**config.mk**
```make
export PLATFORM = ihp-sg13g2
export DESIGN_NAME = stoper_ctrl
export DESIGN_NICKNAME = d
export VERILOG_FILES = /design/src/rtl/stoper_ctrl.sv
export SDC_FILE = /design/constraint.sdc
export NUM_CORES = 1
export LEC_CHECK = 0
export ABC_CLOCK_PERIOD_IN_PS = 3100
export BUFFER_PORTS_ARGS = -buffer_cell sg13g2_buf_2
export CAP_MARGIN = 10
export CORE_ASPECT_RATIO = 0.6
export CORE_MARGIN = 20
export CORE_UTILIZATION = 62
export DETAILED_ROUTE_END_ITERATION = 12
export GPL_ROUTABILITY_DRIVEN = 0
export GPL_TIMING_DRIVEN = 0
export PLACE_DENSITY = 0.83
export SYNTH_ARGS = -nofsm -noshare
export SYNTH_HDL_FRONTEND = slang
export SYNTH_SLANG_ARGS = --single-unit
export TNS_END_PERCENT = 20
```
**constraint.sdc**
```tcl
create_clock -name clk -period 3.1 [get_ports clk]
set_input_delay 0.775 -clock clk [delete_from_list [all_inputs] [get_ports clk]]
set_output_delay 0.775 -clock clk [all_outputs]
set_load 0.1 [all_outputs]
```
**src/rtl/stoper_ctrl.sv**
```systemverilog
// Stopwatch command sequencer: debounces four buttons, decodes one-hot rising edges into
// clear/pause/up/down commands and drives the ticker controls and status LEDs from a small FSM.
module stoper_ctrl #(
    parameter int DEBOUNCE_CYCLES = 65536,
    parameter int CNT_W           = $clog2(DEBOUNCE_CYCLES + 1)
) (
    input  logic       clk,
    input  logic       reset,
    input  logic [3:0] btn,
    input  logic       end_reached,
    output logic       tick_reset,
    output logic       tick_stop,
    output logic       tick_count_up,
    output logic [2:0] led
);

    typedef enum logic [2:0] {
        S_IDLE,
        S_RUN_UP,
        S_RUN_DOWN,
        S_PAUSED,
        S_DONE
    } state_t;

    localparam logic [CNT_W-1:0] CNT_LAST = CNT_W'(DEBOUNCE_CYCLES - 1);
    localparam logic [CNT_W-1:0] CNT_ONE  = CNT_W'(1);

    logic [CNT_W-1:0] r_cnt [4];
    logic [3:0]       r_lvl;
    logic [3:0]       r_lvl_q;

    state_t           r_state;
    logic             r_dir;
    logic             r_tick_reset;
    logic             r_tick_stop;
    logic             r_tick_count_up;
    logic [2:0]       r_led;

    logic [3:0]       w_cmd;
    state_t           w_nxt_state;
    logic             w_nxt_dir;
    logic             w_nxt_clr;
    logic             w_nxt_run;
    logic [2:0]       w_nxt_led;

    // A level is accepted only after DEBOUNCE_CYCLES consecutive differing samples.
    always_ff @(posedge clk) begin
        if (reset) begin
            for (int i = 0; i < 4; i++) begin
                r_cnt[i] <= '0;
            end
            r_lvl   <= '0;
            r_lvl_q <= '0;
        end else begin
            r_lvl_q <= r_lvl;
            for (int i = 0; i < 4; i++) begin
                if (btn[i] != r_lvl[i]) begin
                    if (r_cnt[i] == CNT_LAST) begin
                        r_lvl[i] <= btn[i];
                        r_cnt[i] <= '0;
                    end else begin
                        r_cnt[i] <= r_cnt[i] + CNT_ONE;
                    end
                end else begin
                    r_cnt[i] <= '0;
                end
            end
        end
    end

    // An edge counts only when it is the sole held button, so a one-hot level with any rise.
    assign w_cmd = ($onehot(r_lvl) && ((r_lvl & ~r_lvl_q) != 4'b0000)) ? r_lvl : 4'b0000;

    always_comb begin
        w_nxt_state = r_state;
        w_nxt_dir   = r_dir;
        w_nxt_clr   = 1'b0;
        if (w_cmd[3]) begin
            w_nxt_state = S_IDLE;
            w_nxt_dir   = 1'b1;
            w_nxt_clr   = 1'b1;
        end else if (w_cmd[1]) begin
            w_nxt_state = S_RUN_UP;
            w_nxt_dir   = 1'b1;
        end else if (w_cmd[0]) begin
            w_nxt_state = S_RUN_DOWN;
            w_nxt_dir   = 1'b0;
        end else if (w_cmd[2]) begin
            case (r_state)
                S_RUN_UP, S_RUN_DOWN: w_nxt_state = S_PAUSED;
                S_PAUSED:             w_nxt_state = r_dir ? S_RUN_UP : S_RUN_DOWN;
                default:              w_nxt_state = r_state;
            endcase
        end else if (end_reached && (r_state == S_RUN_UP || r_state == S_RUN_DOWN)) begin
            w_nxt_state = S_DONE;
        end

        w_nxt_run = (w_nxt_state == S_RUN_UP) || (w_nxt_state == S_RUN_DOWN);
        case (w_nxt_state)
            S_RUN_UP:   w_nxt_led = 3'b010;
            S_RUN_DOWN: w_nxt_led = 3'b001;
            S_DONE:     w_nxt_led = 3'b100;
            default:    w_nxt_led = 3'b000;
        endcase
    end

    // tick_reset is held high through reset so the ticker clears alongside us.
    always_ff @(posedge clk) begin
        if (reset) begin
            r_state         <= S_IDLE;
            r_dir           <= 1'b1;
            r_tick_reset    <= 1'b1;
            r_tick_stop     <= 1'b1;
            r_tick_count_up <= 1'b1;
            r_led           <= 3'b000;
        end else begin
            r_state         <= w_nxt_state;
            r_dir           <= w_nxt_dir;
            r_tick_reset    <= w_nxt_clr;
            r_tick_stop     <= ~w_nxt_run;
            r_tick_count_up <= w_nxt_dir;
            r_led           <= w_nxt_led;
        end
    end

    assign tick_reset    = r_tick_reset;
    assign tick_stop     = r_tick_stop;
    assign tick_count_up = r_tick_count_up;
    assign led           = r_led;

endmodule

```
======== Word level (Yosys, flattened, before mapping) ========
Memories as Yosys holds them, arrays and structs flattened.
Index checks and enable logic that the tools add are counted.
word-level totals
  register bits after elaboration ......... 17
  RAM bits ................................ 68
  input port bits ......................... 7
  output and inout bits ................... 6
  word-level logic and storage cells ...... 127
  memories ................................ 1
cells by class
  add/sub/neg operators ................... 7
  equality and inequality tests ........... 15
  muxes and demuxes ....................... 68
  bitwise gates (word level) .............. 15
  reductions and logical operators ........ 11
memory list
  name   depth  bits a word  rd ports  clocked after Yosys merged registers in  wr ports  line  text
  r_cnt  4      17           4         0                                        4         28    logic [CNT_W-1:0] r_cnt [4];
operators with widths
  cell                     count
  $mux W17                 12
  $add A17 B1 Y17 const B  4
  $eq A17 B16 Y1 const B   4
  $mux W1                  47
  $mux W3                  5
  $or A1 B1 Y1             12
  $eq A3 B1 Y1 const B     3
  $eq A3 B2 Y1 const B     3
  $pmux W3 S3              1
  $reduce_and A2 Y1        4
  $pmux W3 S2              1
  $add A1 B1 Y2            2
  $and A4 B4 Y4            1
  $mux W4                  1
  $ne A1 B1 Y1             4
  $not A4 Y4               1
  $reduce_bool A4 Y1       1
  $add A2 B2 Y3            1
  $eq A3 B3 Y1 const B     1
  $reduce_or A3 Y1         1
  $logic_and A1 B1 Y1      2
  $logic_or A1 B1 Y1       2
  $mux W2                  1
  $reduce_or A2 Y1         1
  $not A1 Y1               1

======== Logic depth before layout (Yosys ltp) ========
Gate-level depths: netlist (run 1).
  depth in word-level cells ............... 12
  depth in mapped cells ................... 9
  gate-level depth less buffers ........... 6

======== Least setup slack after synthesis (run 1) ========
OpenSTA, ideal clock, no wires.
  path kind ............................... input to register
  start point ............................. input end_reached
  end point ............................... register r_tick_stop, in the netlist tick_stop
  arrival ................................. 1,367 ps
  data required time ...................... 2,973 ps
  slack ................................... 1,606 ps
  stages .................................. 6
  path buffers ............................ 0
  cells stage by stage .................... nand2b_1 > o21ai_1 > or2_1 > a221oi_1 > nor2_1 > o21ai_1
on the way
  word-level cells in the longest chain between the ends .. 9
RTL lines
  element                                              line  text
  from (decl)                                          10    input logic end_reached,
  $logic_and A1 B1 Y1 (*)                              94    end else if (end_reached && (r_state == S_RUN_UP || r_state == S_RUN_DOWN)) begin
  $mux W3 (*)                                          94
  $mux W3 (*)                                          88    end else if (w_cmd[2]) begin
  $mux W3 (*)                                          85    end else if (w_cmd[0]) begin
  $mux W3 (*)                                          82    end else if (w_cmd[1]) begin
  $mux W3 (*)                                          78    if (w_cmd[3]) begin
  $eq A3 B1 Y1 / $eq A3 B2 Y1 (equally long branches)  98    w_nxt_run = (w_nxt_state == S_RUN_UP) || (w_nxt_state == S_RUN_DOWN);
  $logic_or A1 B1 Y1 (*)                               98
  $not A1 Y1 (*)                                       120   r_tick_stop <= ~w_nxt_run;
  to (signal assigned)                                 120
  to (decl)                                            35    logic r_tick_stop;
Every way passes the cells marked *; elsewhere a longest branch is shown, timed or not.
A chain may end at the register's enable or synchronous reset.

==> results_dict.tcl, run 1 <==
set metrics [dict create \
    status "finished, violations left" \
    violations "fanout limit" \
    numCtsBuffers 17 \
    viasPerCell 5.36 \
    synthCells 393 \
    min-delay-start "r_cnt[2][16]" \
    switching_share 0.144 \
    fin_nets 521 \
    slew_headroom 0.867 \
    total_power_uw 2670 \
    syn_area_um2 7260 \
    slowest_delay_ps 320 \
    yosys_warnings 1 \
    slowest_stage "nor3_2" \
    setup_viol 0 \
    drt-total-wl_um 10300 \
    final_util 0.799 \
    r2r-start "r_cnt[0][1]" \
    syn2layout_area_growth_pct 21.7 \
    clkTransAtPathRegs_ps 30 \
    worstSetupStartpoint "r_cnt[0][1]" \
    drv_slew 0 \
    crit_path_end_kind "flip-flop" \
    synth_common_cells "dfrbpq_1 (85), nor2_1 (85), xor2_1 (39), xnor2_1 (25), nand2_1 (21)" \
    row_count 21 \
    hold_buffers 0 \
    coreArea_um2 11000 \
    p_sw_uw 384 \
    skew_ps 4.18 \
    place_inst 495 \
    synth-main-ff-cell "dfrbpq_1" \
    cts_tree "done" \
    critPathMaxFanout 8 \
    cts_resized 0 \
    path_class "reg2reg" \
    initial_core_util 0.657 \
    io_buffers 12 \
    power_frac_seq 0.559 \
    antenna_found_initial 0 \
    worst_setup_path_start_kind "flip-flop" \
    arrival_ps 1930 \
    path_cells "nand4_1, nor3_2, and4_1, nand3b_1, nand2_2, buf_8, buf_1, nor2_1" \
    antenna-diode-count 0 \
    synth_area_leaders "dfrbpq_1 (57%), nor2_1 (8.5%), xor2_1 (7.8%)" \
    drc_errors 0 \
    clkLatencyLatePin_ps 290 \
    fmax_mhz 570 \
    tns_ps 0 \
    p_comb_frac 0.016 \
    pwr-share-clk 0.424 \
    cellPowerDensity_nw_per_um2 302 \
    avgSynthCellArea_um2 18.5 \
    finalHoldViolCount 0 \
    pin_count 13 \
    fanout_violations 1 \
    grt_pass1_vias 2928 \
    cts_setup_buffers 0 \
    synth_top_area_frac 0.574 \
    die-area_um2 22200 \
    hpwl_um 7120 \
    track_usage 0.0676 \
    grt_overflow_total 0 \
    rsz0062_at_grt "false" \
    cap_violations 0 \
    first_pass_iters 4 \
    period_share 0.566 \
    drt.antenna.violating_nets 0 \
    worst_pin_slew_ps 334 \
    cts.sinks 85 \
    fin_cells 523 \
    cp.required_ps 3270 \
    ys_ff_latch 85 \
    grt_start_max_net_pins 17 \
    cts_buffer_depth 2 \
    routedWlPerCell_um 19.8 \
    ir_worst_vdd_mv 4.25 \
    fin_crit_ps 1750 \
    vias 2802 \
    ys_types 30 \
    drt_iter0_markers 93 \
    grt_pass1_wl_um 17400 \
    taps 0 \
    drive_gt1_frac 0.0707 \
    seq_area_frac_synth 0.574 \
    leakage_uw 0.195 \
    fp.dieH_um 124 \
    post-synth-top-area-cell "dfrbpq_1" \
    cts_root_buffer "buf_8" \
    die_w_um 180 \
    h-tree-depth 4 \
    hold_path.class "reg2reg" \
    p_int_uw 2280 \
]
cell families after synthesis:
logic type             count (synthesis)  share of synthesized area
AND/OR/NAND/NOR                      196                      0.236
buffers and inverters                 21                     0.0210
AO/OA/AOI/OAI                         22                     0.0305
multiplexers                           4                     0.0100
other                                  1                    0.00100
flip-flops                            85                      0.574
XOR/XNOR                              64                      0.128
critical path: cells and delay by family, from the launching register on:
| kind | cells | cell delay [ps] |
|---|---|---|
| flops | 1 | 220 |
| simple gates | 6 | 1170 |
| buf+inv | 2 | 240 |
cells in the final DEF (no fill, tap or decap), types with 3 or more instances in the layout:
| master | count |
|---|---|
| nor2_1 | 85 |
| dfrbpq_1 | 85 |
| tiehi | 85 |
| xor2_1 | 39 |
| xnor2_1 | 25 |
| inv_1 | 24 |
| nand2_1 | 21 |
| nand3_1 | 19 |
| buf_2 | 16 |
| buf_16 | 16 |
| nand2b_1 | 13 |
| nor2b_1 | 12 |
| nand4_1 | 10 |
| buf_1 | 9 |
| a21oi_1 | 8 |
| o21ai_1 | 8 |
| and3_1 | 7 |
| and2_1 | 7 |
| and4_1 | 6 |
| nand3b_1 | 6 |
| mux2_1 | 4 |
| nor3_1 | 3 |
power groups by stage:
stage / Clock, uW / Sequential, uW / Combinational (uW)
after floorplan: 0 / 1510 / 28.0
after global placement: 0 / 1500 / 38.4
after detailed placement: 0 / 1500 / 41.2
after CTS: 1150 / 1490 / 41.8
after global routing: 1180 / 1490 / 50.6
final: 1130 / 1490 / 43.7
per-layer routing:
metal / track usage / vias to the layer above / wire, um
Metal1: - / 1521 / -
Metal2: 0.179 / 1233 / 5850
Metal3: 0.0995 / 48 / 4270
Metal4: 0 / 0 / 225
Metal5: 0 / - / 0
through the flow:
| stage | cell area, um^2 | setup WS [ps] | hold slack (ps) |
|---|---|---|---|
| CTS | 8830 | 1340 | 283 |
| finish | 8830 | 1350 | 281 |
| detailed placement | 8020 | 1120 | 275 |
| floorplan | 7870 | 1610 | 256 |
| global placement | 7970 | 1330 | 269 |
| global route | 8830 | 1190 | 299 |
final timing paths:
check,end,slack (ps),cells past startpoint
worst min register to register,r_cnt[2][16],280,2
worst max register to register,r_cnt[0][8],1350,8
worst min-delay path,r_cnt[2][16],280,2
worst max-delay path,r_cnt[0][8],1350,8
registers in the layout (all words and copies together) (netlist names):
register and count:
r_cnt 68, r_lvl 4, r_lvl_q 4, led 3, r_state 3, tick_count_up 1, tick_reset 1, tick_stop 1
layout make-up:
cell class | count | area (um^2)
timing repair buffer | 18 | 152
tie | 85 | 617
buffer | 8 | 81.6
clock buffer | 17 | 749
fill | 423 | 2220
clock inverter | 11 | 59.9
multi-input combinational | 286 | 2930
sequential | 85 | 4160
inverter | 13 | 70.8
No activity file was read; power rests on OpenSTA's default activity.
==> run 2, diff against run 1 <==
ABC_CLOCK_PERIOD_IN_PS = 1600   (was 3100)
CORE_UTILIZATION = 55   (was 62)
PLACE_DENSITY = 0.78   (was 0.83)
clock period = 1.6 ns   (was 3.1 ns; I/O delays follow)
==> results_dict.tcl, run 2 (same netlist as run 1, synthesis figures left out) <==
set metrics [dict create \
    fill_cells 515 \
    grt_pass1_vias 2853 \
    h-tree-depth 4 \
    drt-total-wl_um 10200 \
    total_power_uw 5170 \
    fin_cells 532 \
    coreArea_um2 12300 \
    cellPowerDensity_nw_per_um2 580 \
    fin_crit_ps 1500 \
    drv_slew 0 \
    cap_violations 0 \
    skew_ps 3.66 \
    status "finished, violations left" \
    critPathMaxFanout 8 \
    r2r_cells 10 \
    drc_errors 0 \
    worst_setup_path_start_kind "flip-flop" \
    violations "fanout limit" \
    track_usage 0.0617 \
    vias 2771 \
    worstHoldPathCells 2 \
    antenna_found_initial 0 \
    place_inst 495 \
    die-area_um2 24300 \
    grt_start_max_net_pins 17 \
    drt_iter0_markers 106 \
    io_buffers 12 \
    leakage_uw 0.268 \
    cts_tree "done" \
    numCtsBuffers 17 \
    cts_buffer_depth 2 \
    clkLatencyLatePin_ps 300 \
    path_class "reg2reg" \
    initial_core_util 0.590 \
    taps 0 \
    row_count 22 \
    pin_count 13 \
    grt_overflow_total 0 \
    period_share 0.937 \
    final_util 0.726 \
    fmax_mhz 667 \
    slew_headroom 0.878 \
    regMostFlops "r_cnt" \
    largest_reg_flops 68 \
    ir_worst_vdd_mv 7.24 \
    clkTransAtPathRegs_ps 30 \
    syn2layout_area_growth_pct 22.9 \
    grt_pass1_wl_um 16900 \
    drive_gt1_frac 0.0883 \
    die_w_um 188 \
    viasPerCell 5.21 \
    hold_buffers 0 \
    antenna-diode-count 0 \
    worst_pin_slew_ps 305 \
    reg_top3 "r_cnt: 68 flops, r_lvl: 4 flops, r_lvl_q: 4 flops" \
    fanout_violations 1 \
    finalHoldViolCount 0 \
    setup_viol 0 \
    crit_path_end_kind "flip-flop" \
    cts_root_buffer "buf_8" \
    dpl-instance-area_um2 8020 \
    hpwl_um 7310 \
    final_common_cell "tiehi" \
    worstSetupStartpoint "r_cnt[1][2]" \
    regToRegEndpoint "r_cnt[1][12]" \
    fin_nets 530 \
    mostFrequentLayoutCells "tiehi (85), nor2_1 (84), dfrbpq_1 (83)" \
    arrival_ps 1680 \
    cp.required_ps 1780 \
    cts.sinks 85 \
    r2r-start "r_cnt[1][2]" \
    crit_end "r_cnt[1][12]" \
    routedWlPerCell_um 19.1 \
    hold_path.class "reg2reg" \
    fp.dieH_um 129 \
    stdcell_area_um2 8920 \
    ff2ff_setup_slack_ps 100 \
    first_pass_iters 4 \
    drt.antenna.violating_nets 0 \
]
-- run 2: cell count changes in the layout (fill, tap and decap cells not counted), sizes merged --
cell	before	now
buf	43	52
-- run 2: power breakdown --
part	total, uW	switching (uW)	internal, uW
Combinational	88.8	62.0	26.8
Sequential	2890	7.44	2880
Clock	2200	681	1520
-- run 2: layout make-up --
class / count / area, um^2 / area share
clock buffers: 17 / 749 / 0.0840
inverters: 13 / 70.8 / 0.00793
tie cells: 85 / 617 / 0.0692
repair buffers: 27 / 238 / 0.0266
plain buffers: 8 / 81.6 / 0.00915
flip-flops and latches: 85 / 4170 / 0.467
multi-input cells: 286 / 2940 / 0.329
clock inverters: 11 / 59.9 / 0.00671
-- run 2: per-stage QoR --
step / worst slack, ps / TNS (ps) / hold WS (ps)
detailed placement: -93.6 / -861 / 266
CTS: 11.0 / 0 / 276
floorplan: 310 / 0 / 256
global placement: 119 / 0 / 266
finish: 101 / 0 / 276
global route: -14.7 / -48.8 / 296
-- run 2: timing repair --
action | in CTS | in global routing
gates resized for setup | 2 | 8
setup buffers | 1 | 8
pin swaps | 2 | 4
endpoints found under the setup margin | 21 | 32
-- run 2: worst min path at each step --
stage / startpoint / end / slack (ps)
after floorplan: r_cnt[1][16] / r_cnt[1][16] / 260
after global placement: r_cnt[0][16] / r_cnt[0][16] / 270
after detailed placement: r_cnt[1][16] / r_cnt[1][16] / 270
after CTS: r_cnt[1][16] / r_cnt[1][16] / 280
after global routing: r_cnt[1][16] / r_cnt[1][16] / 300
final: r_cnt[1][16] / r_cnt[1][16] / 280
-- run 2: per-layer routing --
layer / wire [um] / GRT usage / vias up
Metal1: - / - / 1536
Metal2: 5690 / 0.166 / 1215
Metal3: 4360 / 0.0914 / 20
Metal4: 128 / 0 / 0
Metal5: 0 / 0 / -
-- run 2: worst max-delay path, cell delays in order, from the launching register on --
cell and delay (ps):
dfrbpq_1 210, and4_1 170, buf_2 110, and3_1 130, buf_2 100, and3_2 170, nand3b_1 120, nand2b_1 110
buf_2 110, buf_4 110, nor2_1 40
==> run 3, diff against run 2 <==
ABC_AREA = 1   (was unset)
CORE_UTILIZATION = 54   (was 55)
PLACE_DENSITY = 0.77   (was 0.78)
==> results_dict.tcl, run 3 <==
set metrics [dict create \
    status "finished, violations left" \
    violations "fanout limit, setup timing" \
    syn_area_um2 7110 \
    total_power_uw 5220 \
    path_class "reg2reg" \
    p_sw_uw 768 \
    reg_top3 "r_cnt: 68 flops, r_lvl: 4 flops, r_lvl_q: 4 flops" \
    pin_count 13 \
    antenna-diode-count 0 \
    p_comb_frac 0.025 \
    crit_path_end_kind "flip-flop" \
    cts_buffer_depth 2 \
    slew_headroom 0.911 \
    pwr-share-clk 0.422 \
    fin_nets 663 \
    cellPowerDensity_nw_per_um2 531 \
    mostFrequentLayoutCells "inv_1 (89), nor2_1 (86), tiehi (85)" \
    grt_overflow_total 0 \
    synthCells 448 \
    synth.most_common_cell "nor2_1" \
    clkLatencyLatePin_ps 300 \
    place_ws_ps -491 \
    routedWlPerCell_um 19.8 \
    critPathMaxFanout 5 \
    vias 3406 \
    post-synth-top-area-cell "dfrbpq_1" \
    ys_ff_latch 85 \
    die_w_um 188 \
    power_frac_seq 0.553 \
    fmax_mhz 581 \
    wl_metal2_um 7540 \
    worst_setup_path_start_kind "flip-flop" \
    yosys_warnings 1 \
    first_pass_iters 4 \
    period_share 1.08 \
    numCtsBuffers 17 \
    synth_area_leaders "dfrbpq_1 (59%), nor2_1 (9.4%), nor3_1 (6.9%)" \
    route.metal4.wl_um 421 \
    setup_viol 47 \
    cap_violations 0 \
    skew_ps 10.3 \
    grt_pass1_wl_um 21400 \
    track_usage 0.0779 \
    grt_pass1_vias 3560 \
    h-tree-depth 4 \
    drt_iter0_markers 230 \
    holdWs_ps 273 \
    die-area_um2 24200 \
    fp.dieH_um 129 \
    dpl-instance-area_um2 7870 \
    drt.antenna.violating_nets 0 \
    avgSynthCellArea_um2 15.9 \
    cts_tree "done" \
    drc_errors 0 \
    fanout_violations 1 \
    viasPerCell 5.12 \
    worst_pin_slew_ps 223 \
    stdcell_area_um2 9840 \
    synth_top_area_frac 0.586 \
    hpwl_um 7900 \
    taps 0 \
    drive_gt1_frac 0.198 \
    fin_cells 665 \
    synth-main-ff-cell "dfrbpq_1" \
    seq_area_frac_synth 0.586 \
    regMostFlops "r_cnt" \
    hold_path.class "reg2reg" \
    drv_slew 0 \
    largest_reg_flops 68 \
    cts_root_buffer "buf_8" \
    dr_wl_metal3_um 5200 \
    grt_start_max_net_pins 17 \
    fin_ws_ps -120 \
    switching_share 0.147 \
    leakage_uw 0.230 \
    finalHoldViolCount 0 \
    ir_worst_vdd_mv 8.76 \
    io_buffers 12 \
    row_count 22 \
    cp.required_ps 1770 \
    cts.sinks 85 \
    antenna_found_initial 0 \
    drt-total-wl_um 13200 \
    synth_common_cells "nor2_1 (92), dfrbpq_1 (85), inv_1 (85), nor3_1 (54), nand2_1 (44)" \
    initial_core_util 0.578 \
    p_int_uw 4450 \
    rsz0062_at_grt "true" \
    final_common_cell "inv_1" \
    syn2layout_area_growth_pct 38.4 \
    ys_types 20 \
    arrival_ps 1890 \
    place_inst 550 \
    coreArea_um2 12300 \
    clkTransAtPathRegs_ps 30 \
    fin_crit_ps 1720 \
    hold_buffers 0 \
]
## run 3: changes by cell type in the layout (fill, tap and decap cells not counted), moves of 10 or more
cell,previous run,this run
inv_1,24,89
buf_1,13,73
nor3_2,1,40
xor2_1,39,0
nor3_1,3,29
xnor2_1,25,0
nand2_1,21,37
nand2b_1,13,0
nand2_2,1,11
## run 3: critical path: stages (launching register included)
cell	delay (ps)
dfrbpq_2	190
nand3_1	140
nor3_2	170
nand4_1	130
buf_2	120
nor3_2	80
nand4_1	150
buf_1	120
nor3_2	100
nand3_1	150
nand2_2	70
buf_2	90
buf_8	70
nor3_2	30
## run 3: area by class of cell
type / count / area [um^2]
clock inverter: 11 / 59.9
sequential: 85 / 4180
tie: 85 / 617
clock buffer: 17 / 749
multi-input combinational: 271 / 2610
buffer: 6 / 109
timing repair buffer: 105 / 1030
inverter: 85 / 475
fill: 442 / 2460
## run 3: final timing paths
path                    start           to  slack [ps]  cells after the start
setup / recovery  r_cnt[2][2]  r_cnt[2][3]        -120                     13
hold / removal    r_cnt[1][0]  r_cnt[1][0]         270                      1
setup reg to reg  r_cnt[2][2]  r_cnt[2][3]        -120                     13
hold reg to reg   r_cnt[1][0]  r_cnt[1][0]         270                      1
## run 3: logic make-up after synthesis
group	after synthesis	synth area share
AO/OA/AOI/OAI	26	0.0339
buffers and inverters	91	0.0804
flip-flops	85	0.586
other	1	0.00102
AND/OR/NAND/NOR	245	0.299
## run 3: layer usage
layer / GRT usage / share of wire
Metal2: 0.215 / 0.57
Metal3: 0.111 / 0.40
Metal4: 0.00117 / 0.032
Metal5: 0 / 0
## run 3: timing repair
item,CTS,global route
gates resized for setup,56,38
setup endpoints to repair,72,76
gates cloned,0,0
pin swaps,32,30
setup buffers,91,13
## run 3: power groups by stage
stage               clock network, uW  registers, uW  logic [uW]
floorplan                           0           2910        56.2
global placement                    0           2910        75.8
detailed placement                  0           2910        81.2
CTS                              2220           2890         114
global route                     2320           2890         142
finish                           2200           2890         129
## run 3: stage by stage
stage	TNS [ps]	utilization
floorplan	0	-
global placement	-8500	0.637
detailed placement	-20420	0.640
CTS	-2860	0.784
global route	-11250	0.800
finish	-2730	0.800
